File: src/rtl/elev_pkg.sv
// Shared elevator definitions: FSM state encoding and the motion codes consumed by the LCD text stage.
package elev_pkg;

  localparam logic [1:0] ST_IDLE = 2'd0;
  localparam logic [1:0] ST_UP   = 2'd1;
  localparam logic [1:0] ST_DOWN = 2'd2;
  localparam logic [1:0] ST_DOOR = 2'd3;

  typedef enum logic [1:0] {
    MOVE_STOP = 2'd0,
    MOVE_UP   = 2'd1,
    MOVE_DOWN = 2'd2
  } move_t;

  function automatic move_t stateToMove(input logic [1:0] state);
    case (state)
      ST_UP:   return MOVE_UP;
      ST_DOWN: return MOVE_DOWN;
      default: return MOVE_STOP;
    endcase
  endfunction

endpackage

File: src/rtl/elev_timer.sv
// Loadable down-counter; o_done is high while the count sits at zero.
module elev_timer #(
  parameter int WIDTH = 32
) (
  input  logic             iCLK,
  input  logic             iRST_N,
  input  logic             i_load,
  input  logic [WIDTH-1:0] i_loadVal,
  input  logic             i_en,
  output logic             o_done
);

  logic [WIDTH-1:0] r_count;

  always_ff @(posedge iCLK or negedge iRST_N) begin
    if (!iRST_N) begin
      r_count <= '0;
    end else if (i_load) begin
      r_count <= i_loadVal;
    end else if (i_en && (r_count != '0)) begin
      r_count <= r_count - {{(WIDTH-1){1'b0}}, 1'b1};
    end
  end

  assign o_done = (r_count == '0);

endmodule

File: src/rtl/elevator_ctrl.sv
// Elevator controller: latches floor calls, moves one floor per TRAVEL_CYC, holds the door for DOOR_CYC.
// Optional ELEV_DOOR_REOPEN_EN: a call for the current floor while the door is open restarts the door time.
module elevator_ctrl
  import elev_pkg::*;
#(
  parameter int N_FLOORS   = 4,
  parameter int TRAVEL_CYC = 50000000,
  parameter int DOOR_CYC   = 100000000
) (
  input  logic                iCLK,
  input  logic                iRST_N,
  input  logic [N_FLOORS-1:0] iREQ,
  output logic [1:0]          oMOVE,
  output logic [2:0]          oFLOOR,
  output logic                oDOOR,
  output logic [N_FLOORS-1:0] oPEND,
  output logic                oUPD
);

  // Counters run from N-1 down to 0, so the period is exactly N cycles.
  localparam logic [31:0] TRAVEL_LOAD = 32'(TRAVEL_CYC - 1);
  localparam logic [31:0] DOOR_LOAD   = 32'(DOOR_CYC - 1);

  logic [1:0]          r_state, w_stateNext;
  logic [2:0]          r_floor, w_floorNext, w_hopFloor;
  logic [N_FLOORS-1:0] r_pend, w_clr, w_ignore, w_curMask, w_hopMask;
  logic                r_lastUp, w_lastUpNext;
  logic                w_here, w_above, w_below, w_hopHere, w_hopAhead;
  logic                w_travLoad, w_doorLoad, w_travDone, w_doorDone;
  logic                w_travEn, w_doorEn, w_reopen;
  logic [1:0]          r_movePrev;
  logic [2:0]          r_floorPrev;
  logic                r_first, r_upd;

  assign w_hopFloor = (r_state == ST_DOWN) ? r_floor - 3'd1 : r_floor + 3'd1;

  always_comb begin
    w_curMask  = '0;
    w_hopMask  = '0;
    w_here     = 1'b0;
    w_above    = 1'b0;
    w_below    = 1'b0;
    w_hopHere  = 1'b0;
    w_hopAhead = 1'b0;
    for (int i = 0; i < N_FLOORS; i++) begin
      if (i == int'(r_floor)) begin
        w_curMask[i] = 1'b1;
        w_here       = r_pend[i];
      end
      if (i > int'(r_floor)) w_above = w_above | r_pend[i];
      if (i < int'(r_floor)) w_below = w_below | r_pend[i];
      if (i == int'(w_hopFloor)) begin
        w_hopMask[i] = 1'b1;
        w_hopHere    = r_pend[i];
      end
      if ((r_state == ST_DOWN) ? (i < int'(w_hopFloor)) : (i > int'(w_hopFloor)))
        w_hopAhead = w_hopAhead | r_pend[i];
    end
  end

  assign w_ignore = (r_state == ST_DOOR) ? w_curMask : '0;
`ifdef ELEV_DOOR_REOPEN_EN
  assign w_reopen = (r_state == ST_DOOR) && ((iREQ & w_curMask) != '0);
`else
  assign w_reopen = 1'b0;
`endif

  always_comb begin
    w_stateNext  = r_state;
    w_floorNext  = r_floor;
    w_lastUpNext = r_lastUp;
    w_clr        = '0;
    w_travLoad   = 1'b0;
    w_doorLoad   = 1'b0;
    case (r_state)
      ST_IDLE: begin
        if (w_here) begin
          w_stateNext = ST_DOOR;
          w_clr       = w_curMask;
          w_doorLoad  = 1'b1;
        end else if (w_above) begin
          w_stateNext  = ST_UP;
          w_lastUpNext = 1'b1;
          w_travLoad   = 1'b1;
        end else if (w_below) begin
          w_stateNext  = ST_DOWN;
          w_lastUpNext = 1'b0;
          w_travLoad   = 1'b1;
        end
      end
      ST_UP, ST_DOWN: begin
        if (w_travDone) begin
          w_floorNext = w_hopFloor;
          w_travLoad  = 1'b1;
          if (w_hopHere) begin
            w_stateNext = ST_DOOR;
            w_clr       = w_hopMask;
            w_doorLoad  = 1'b1;
          end else if (!w_hopAhead) begin
            w_stateNext = ST_IDLE;
          end
        end
      end
      default: begin
        if (w_reopen) begin
          w_doorLoad = 1'b1;
        end else if (w_doorDone) begin
          // Prefer the direction we were already travelling before reversing.
          if (r_lastUp ? w_above : w_below) begin
            w_stateNext = r_lastUp ? ST_UP : ST_DOWN;
            w_travLoad  = 1'b1;
          end else if (r_lastUp ? w_below : w_above) begin
            w_stateNext  = r_lastUp ? ST_DOWN : ST_UP;
            w_lastUpNext = !r_lastUp;
            w_travLoad   = 1'b1;
          end else begin
            w_stateNext = ST_IDLE;
          end
        end
      end
    endcase
  end

  always_ff @(posedge iCLK or negedge iRST_N) begin
    if (!iRST_N) begin
      r_state  <= ST_IDLE;
      r_floor  <= '0;
      r_pend   <= '0;
      r_lastUp <= 1'b1;
    end else begin
      r_state  <= w_stateNext;
      r_floor  <= w_floorNext;
      r_lastUp <= w_lastUpNext;
      r_pend   <= (r_pend | (iREQ & ~w_ignore)) & ~w_clr;
    end
  end

  // Display refresh strobe: compare against last cycle's outputs; r_first covers reset release.
  always_ff @(posedge iCLK or negedge iRST_N) begin
    if (!iRST_N) begin
      r_movePrev  <= '0;
      r_floorPrev <= '0;
      r_first     <= 1'b1;
      r_upd       <= 1'b0;
    end else begin
      r_movePrev  <= oMOVE;
      r_floorPrev <= r_floor;
      r_first     <= 1'b0;
      r_upd       <= r_first || (oMOVE != r_movePrev) || (r_floor != r_floorPrev);
    end
  end

  assign w_travEn = (r_state == ST_UP) || (r_state == ST_DOWN);
  assign w_doorEn = (r_state == ST_DOOR);

  elev_timer #(.WIDTH(32)) u_travelTimer (
    .iCLK     (iCLK),
    .iRST_N   (iRST_N),
    .i_load   (w_travLoad),
    .i_loadVal(TRAVEL_LOAD),
    .i_en     (w_travEn),
    .o_done   (w_travDone)
  );

  elev_timer #(.WIDTH(32)) u_doorTimer (
    .iCLK     (iCLK),
    .iRST_N   (iRST_N),
    .i_load   (w_doorLoad),
    .i_loadVal(DOOR_LOAD),
    .i_en     (w_doorEn),
    .o_done   (w_doorDone)
  );

  assign oMOVE  = stateToMove(r_state);
  assign oFLOOR = r_floor;
  assign oDOOR  = (r_state == ST_DOOR);
  assign oPEND  = r_pend;
  assign oUPD   = r_upd;

endmodule

File: config.mk
export PLATFORM = asap7
export DESIGN_NAME = elevator_ctrl
export DESIGN_NICKNAME = d
export VERILOG_FILES = /design/src/rtl/elev_pkg.sv /design/src/rtl/elev_timer.sv /design/src/rtl/elevator_ctrl.sv
export SDC_FILE = /design/constraint.sdc
export NUM_CORES = 1
export LEC_CHECK = 0
export BUFFER_PORTS_ARGS = -buffer_cell BUFx2_ASAP7_75t_R
export CORE_ASPECT_RATIO = 0.5
export CORE_MARGIN = 2
export CORE_UTILIZATION = 40
export CORNER = TC
export CTS_BUF_LIST = BUFx8_ASAP7_75t_R BUFx16f_ASAP7_75t_R
export CTS_CLUSTER_DIAMETER = 10
export DETAILED_ROUTE_END_ITERATION = 7
export PLACE_DENSITY = 0.64
export RECOVER_POWER = 50
export REMOVE_ABC_BUFFERS = 1
export SYNTH_ARGS = -nofsm -noshare
export SYNTH_HDL_FRONTEND = slang
export SYNTH_SLANG_ARGS = --single-unit
File: constraint.sdc
# times in ps, capacitances in fF
create_clock -name iCLK -period 520 [get_ports iCLK]
set_input_delay 26 -clock iCLK [delete_from_list [all_inputs] [get_ports iCLK]]
set_output_delay 26 -clock iCLK [all_outputs]
set_load 2 [all_outputs]
==> out/metrics.cfg, run 1 <==
[timing]
fin_crit_ps = 455.8
report.final.slew_viol_count = 0
worst_slack_ps = 64.24
timing.fmax_ghz = 2.194
tns_ps = 0
fin_skew_ps = 4.946
hold_viol = 0
worstMarginPinSlew_ps = 189.9
max_slew_margin_pct = 40.66
post-route-period-util_pct = 87.65
finalSetupViolations = 0
rsz0062_at_grt = no

[synth]
synth_xor_area_share_pct = 9.421
yosys.area_share.simple_pct = 25.45
synth_top_area_share_pct = 42.94
synth_area_leaders = DFFASRHQNx1 43%, XNOR2x2 6.5%, AND3x1 5.9%, AO21x1 4.6%, OR2x2 3.4%
yosys_warnings = 1
seq_area_frac_synth_pct = 42.94
synth_compound_area_share_pct = 17.33
synth_cell_types = 40
synthCells = 487
syn_area_per_cell_um2 = 0.1468
synth_comb_area_leader = simple AND/OR/NAND/NOR gates
yosys.area.top_type = DFFASRHQNx1
syn_area_um2 = 71.50
synth.ff_latch_count = 81
synthAdderAreaFrac_pct = 0

[clock_tree]
cts_max_level = 3
clock-root-buffer = BUFx8
cts_resized = 0
clk_latency_ps = 56
cts_buffers = 9
cts_hold_buf = 0
cts_setup_buffers = 0
clkSlewWorstSetupHoldPaths_ps = 20
clock-sinks = 81
clk_path_buf_depth = 2
cts_tree = built

[drt]
drt-vias-per-instance = 7.410
avgRoutedWirePerCell_um = 1.895
route.detailed.drc = 0
vias = 4861
ant_nets = 0
routed_wl_um = 1243
drtIter0Drc = 98
drt_first_pass_iters = 4

[cells_and_area]
postLayoutCellArea_um2 = 79.49
stdcell_count = 656
drive_gt1_share_pct = 30.27
nets = 589
num_antenna_cells = 0
area_growth_pct = 11.18

[run]
maxCapViolations = 0

[place]
pre_cts_ws_ps = 77.23
place_area_um2 = 77.14
numPlacedInstances = 640
gp_congestion = 0.5546
port_buffers = 16
dp_hpwl_um = 867.9

[floorplan]
dieArea_um2 = 308.2
ios = 17
core_area_um2 = 173.0
fp.dieH_um = 13.45
std_cell_rows = 34
die_w_um = 22.91
start_util_pct = 41.33

[worst_setup_path]
endpoint_kind = flop
cp_cell_sequence = INVx1, OA211x2, OR3x1, AO21x1, AO21x1, NAND2x1, XNOR2x2, NAND2x1
cp.required_ps = 555
path_class = reg2reg
critPathMaxFanout = 17
cp.arrival_ps = 491
critical_path.max_stage_delay_ps = 90
crit_family = compound AO/OA/AOI/OAI gates
worst-path-buf-inv = 1
critPathLaunchType = flop
cp_slowest_cell = DFFASRHQNx1

[global_route]
grt_max_degree = 43
grt_pass1_vias = 4284
grt_remaining_overflow = 0
grt.total_usage_pct = 4.919
grt_pass1_wl_um = 2060

[power_and_ir_drop]
power_leakage_nw = 72.98
p_per_area_mw_per_mm2 = 3438
ir_drop_mv = 1.337
finalPower_mw = 0.2732

[hold_path]
hp-class = in2async

[run_status]
status = finished clean

## flip-flops by register name, summed over array words and instances (netlist names)
signal,cells
u_doorTimer.r_count,32
u_travelTimer.r_count,32
oPEND,4
oFLOOR,3
r_floorPrev,3
r_movePrev,2
r_state,2
oUPD,1
r_first,1
r_lastUp,1
## cells in the mapped netlist, drive strengths merged
cell	count
OAI21	14
OA21	12
NAND2	28
AND4	26
AOI21	20
XOR2	13
AO32	7
DFFASRHQN	81
INV	35
XNOR2	29
AO22	2
AOI211	2
AO221	3
OA222	1
AND3	48
OR3	9
NOR2	18
OAI22	1
AND2	27
TIELO	1
OA211	11
OR4	1
BUF	20
OR2	28
AO21	39
AND5	7
OR5	1
TIEHI	1
AOI22	2
## final timing paths
check	cells past startpoint	to	slack [ps]	startpoint
min in group iCLK	4	oPEND[1]$_DFF_PN0_	9	iREQ[1]
min reg2reg	1	u_doorTimer.r_count[31]$_DFFE_PN0P_	55	u_doorTimer.r_count[31]$_DFFE_PN0P_
min	1	u_travelTimer.r_count[4]$_DFFE_PN0P_	3	iRST_N
max	8	u_travelTimer.r_count[12]$_DFFE_PN0P_	64	oFLOOR[0]$_DFFE_PN0P_
max in group asynchronous	2	u_doorTimer.r_count[20]$_DFFE_PN0P_	351	iRST_N
max reg2reg	8	u_travelTimer.r_count[12]$_DFFE_PN0P_	64	oFLOOR[0]$_DFFE_PN0P_
## placed cells by master, fill, tap and decap left out, drive strengths merged
cell / netlist / final
AND2: 27 / 27
AND3: 48 / 48
AND4: 26 / 26
AND5: 7 / 7
AO21: 39 / 39
AO22: 2 / 2
AO221: 3 / 3
AO32: 7 / 7
AOI21: 20 / 20
AOI211: 2 / 2
AOI22: 2 / 2
BUF: 20 / 36
DFFASRHQN: 81 / 81
INV: 35 / 40
NAND2: 28 / 28
NOR2: 18 / 18
OA21: 12 / 12
OA211: 11 / 11
OA222: 1 / 1
OAI21: 14 / 14
OAI22: 1 / 1
OR2: 28 / 28
OR3: 9 / 9
OR4: 1 / 1
OR5: 1 / 1
TIEHI: 1 / 81
TIELO: 1 / 1
XNOR2: 29 / 29
XOR2: 13 / 13
## stage by stage
step                hold WS (ps)  util (%)
global route               6.047     45.95
global placement           54.50     44.59
CTS                        5.886     45.97
detailed placement         55.64     44.59
finish                     3.431     45.95
floorplan                -0.6676         -
## cell type report
| class | count | area, um2 |
|---|---|---|
| clock inverter | 5 | 0.4666 |
| clock buffer | 11 | 1.925 |
| tap | 68 | 1.983 |
| inverter | 35 | 1.575 |
| fill | 872 | 93.52 |
| timing repair buffer | 25 | 1.925 |
| multi-input combinational | 349 | 37.32 |
| sequential | 81 | 30.71 |
| tie | 82 | 3.587 |
## layer usage
metal | track usage (%) | wire length [um] | vias to the layer above
M3 | 9.734 | 612 | 219
M4 | 1.279 | 82 | 25
M2 | 11.89 | 531 | 2810
M7 | 0 | 0 | -
M6 | 0 | 0 | 0
M1 | - | - | 1807
M5 | 0.9294 | 17 | 0
## worst reg2reg max path, stage by stage, from the launching register on
cell,delay [ps]
DFFASRHQNx1,90
INVx1,58
OA211x2,51
OR3x1,37
AO21x1,36
AO21x1,72
NAND2x1,42
XNOR2x2,41
NAND2x1,10
## kinds of logic after synthesis
| kind of cell | count (synthesis) |
|---|---|
| xor+xnor | 42 |
| simple gates | 193 |
| other cells | 2 |
| flops | 81 |
| compound gates | 114 |
| buf+inv | 55 |
## report_power, final
part | internal [mW] | switching [mW]
Combinational | 0.000885 | 0.00832
Sequential | 0.116 | 0.0000701
Clock | 0.0769 | 0.0711
Power figures use the tool's default switching activity.
==> run 2: changes to the inputs <==
- PLACE_DENSITY: 0.64 -> 0.66
- clock period: 520 -> 370 ps (I/O delays scaled with it)
==> run 2 against run 1 <==
Against the previous run:
- sequential cell count is the same
- critical endpoint is now u_travelTimer.r_count[1]$_DFFE_PN0P_
- register-to-register slack got worse by 59 ps
- highest routed layer unchanged
- global-route usage increased by 0.28 points
- non-clock buffer count grew 75
- critical path depth rose by 1
- total power increased by 38%
- cell count grew 12%
- utilization increased by 4.1 points
- clock skew decreased by 0.23 ps
- critical path type unchanged
- design area increased by 9.0%
- hold slack got worse by 0.48 ps
- sequential share of layout area down 3.2 points
==> out/metrics.cfg, run 2 (synthesized netlist as in run 1, its figures left out) <==
[timing]
finalSetupViolations = 0  ; unchanged
fin_crit_ps = 364.6  ; -91.18 ps
worstMarginPinSlew_ps = 160.6  ; -29.28 ps
post-route-period-util_pct = 98.54  ; +11 points
timing.fmax_ghz = 2.743  ; +25%
fin_skew_ps = 4.717  ; -0.2297 ps
max_slew_margin_pct = 49.81  ; +9.2 points
hold_ws_ps = 2.953  ; -0.4772 ps
rsz0062_at_grt = no
report.final.slew_viol_count = 0  ; unchanged
hold_viol = 0  ; unchanged

[drt]
drtIter0Drc = 101  ; +3.1%
routed_wl_um = 1315  ; +5.8%
wirelength_m2_um = 536  ; +0.94%
route.detailed.drc = 0  ; unchanged
drt_first_pass_iters = 4  ; unchanged
wl_m3_um = 682  ; +11%
vias = 5057  ; +4.0%
m4WireLength_um = 75  ; -8.5%
avgRoutedWirePerCell_um = 1.796  ; -5.2%
ant_nets = 0  ; unchanged
drt-vias-per-instance = 6.908  ; -6.8%

[place]
numPlacedInstances = 706  ; +10%
dp_hpwl_um = 961.1  ; +11%
gp_congestion = 0.5558  ; +0.22%
port_buffers = 16  ; unchanged
place_area_um2 = 83.15  ; +7.8%

[cells_and_area]
drive_gt1_share_pct = 39.46  ; +9.2 points
stdcell_count = 732  ; +12%
postLayoutCellArea_um2 = 86.65  ; +9.0%
n_fill_cell = 923  ; +5.8%
layout_common_cells = 81 x DFFASRHQNx1, 81 x TIEHIx1, 75 x BUFx3, 47 x AND3x1, 36 x AO21x1
num_antenna_cells = 0  ; unchanged
nets = 665  ; +13%
area_growth_pct = 21.19

[worst_setup_path]
worst-path-buf-inv = 2  ; +1
cp.arrival_ps = 414  ; -77 ps
path_class = reg2reg
cp.required_ps = 419  ; -136 ps
endpoint_kind = flop
crit_family = compound AO/OA/AOI/OAI gates
cp_slowest_cell = DFFASRHQNx1
critPathMaxFanout = 15  ; -2
critical_path.max_stage_delay_ps = 79  ; -11 ps
critPathLaunchType = flop
cp_cell_sequence = OR2x2, OA211x2, OR3x1, AO21x2, AO21x1, BUFx6f, BUFx3, OA211x2, OR2x2

[floorplan]
core_area_um2 = 173.0  ; unchanged
dieArea_um2 = 308.2  ; unchanged
fp.dieH_um = 13.45  ; unchanged
die_w_um = 22.91  ; unchanged
ios = 17  ; unchanged
start_util_pct = 41.33  ; unchanged
std_cell_rows = 34  ; unchanged

[power_and_ir_drop]
ir_drop_mv = 1.899  ; +42%
p_per_area_mw_per_mm2 = 4349  ; +27%
power_leakage_nw = 89.40  ; +22%

[global_route]
grt_pass1_vias = 4697  ; +9.6%
grt.total_usage_pct = 5.200  ; +0.28 points
grt_pass1_wl_um = 2169  ; +5.3%
grt_remaining_overflow = 0  ; unchanged
grt_max_degree = 37  ; -14%

[clock_tree]
cts_buffers = 9  ; unchanged
cts_tree = built
cts_max_level = 3  ; unchanged
clock-root-buffer = BUFx8
clk_path_buf_depth = 2  ; unchanged
clkSlewWorstSetupHoldPaths_ps = 18  ; about the same
clock-sinks = 81  ; unchanged
clk_latency_ps = 56  ; about the same

[hold_path]
hp-class = in2reg

[run_status]
status = finished clean

[run]
maxCapViolations = 0  ; unchanged

-- run 2: changes by cell type in the layout (fill, tap and decap cells not counted), moves of 2 or more --
cell | before | now
AND2x6 | 0 | 2
AO21x1 | 38 | 36
AO21x2 | 1 | 3
BUFx2 | 18 | 21
BUFx3 | 7 | 75
BUFx6f | 0 | 3
INVx3 | 0 | 2
-- run 2: worst register-to-register path, stage delays in order (launching register included) --
cell and delay (ps):
DFFASRHQNx1 79, OR2x2 35, OA211x2 35, OR3x1 36
AO21x2 32, AO21x1 25, BUFx6f 24, BUFx3 32
OA211x2 37, OR2x2 23
-- run 2: stage by stage --
| stage | TNS [ps] | worst slack [ps] | total power, mW | util, % |
|---|---|---|---|---|
| CTS | 0 | 0.1748 | 0.3796 | 49.55 |
| global route | 0 | 0.3600 | 0.3886 | 50.08 |
| global placement | 0 | 2.989 | 0.1810 | 48.06 |
| floorplan | -3767 | -88.68 | 0.1741 | - |
| finish | 0 | 5.420 | 0.3768 | 50.08 |
| detailed placement | -1.224 | -1.112 | 0.1811 | 48.06 |
-- run 2: cell type report --
type                            count  area, um2  area share, %
Clock inverter                      6     0.5103         0.5889
Timing Repair Buffer              100      8.646          9.978
Inverter                           35      1.589          1.834
Tie cell                           82      3.587          4.139
Sequential cell                    81      30.71          35.44
Tap cell                           68      1.983          2.288
Multi-Input combinational cell    350      37.88          43.72
Clock buffer                       10      1.750          2.019
-- run 2: timing repair --
action                                 CTS  global route
gates resized for setup                  1             9
endpoints found under the hold margin   33             0
setup buffers                            1             5
hold buffers                             3             0
gates cloned                             0             1
pin swaps                                0             6
setup endpoints to repair                6            33
-- run 2: path summary, 6_finish.rpt --
path	slack, ps	startpoint	to	cells past startpoint
min	3	iREQ[3]	oPEND[3]$_DFF_PN0_	4
max	5	oFLOOR[0]$_DFFE_PN0P_	u_travelTimer.r_count[1]$_DFFE_PN0P_	9
min reg2reg	55	u_doorTimer.r_count[31]$_DFFE_PN0P_	u_doorTimer.r_count[31]$_DFFE_PN0P_	1
max in group asynchronous	219	iRST_N	u_doorTimer.r_count[26]$_DFFE_PN0P_	3
max reg2reg	5	oFLOOR[0]$_DFFE_PN0P_	u_travelTimer.r_count[1]$_DFFE_PN0P_	9
min in group asynchronous	4	iRST_N	u_travelTimer.r_count[17]$_DFFE_PN0P_	2
-- run 2: where the power goes --
| group | switching, mW | internal, mW |
|---|---|---|
| clock network | 0.100 | 0.0996 |
| logic | 0.0118 | 0.00178 |
| registers | 0.0000905 | 0.163 |
-- run 2: layer usage --
| layer | track usage (%) | part of all wire [%] | up-vias |
|---|---|---|---|
| M1 | - | - | 1960 |
| M2 | 11.90 | 41 | 2865 |
| M3 | 10.92 | 52 | 203 |
| M4 | 1.279 | 5.7 | 29 |
| M5 | 1.022 | 1.6 | 0 |
| M6 | 0 | 0 | 0 |
| M7 | 0 | 0 | - |
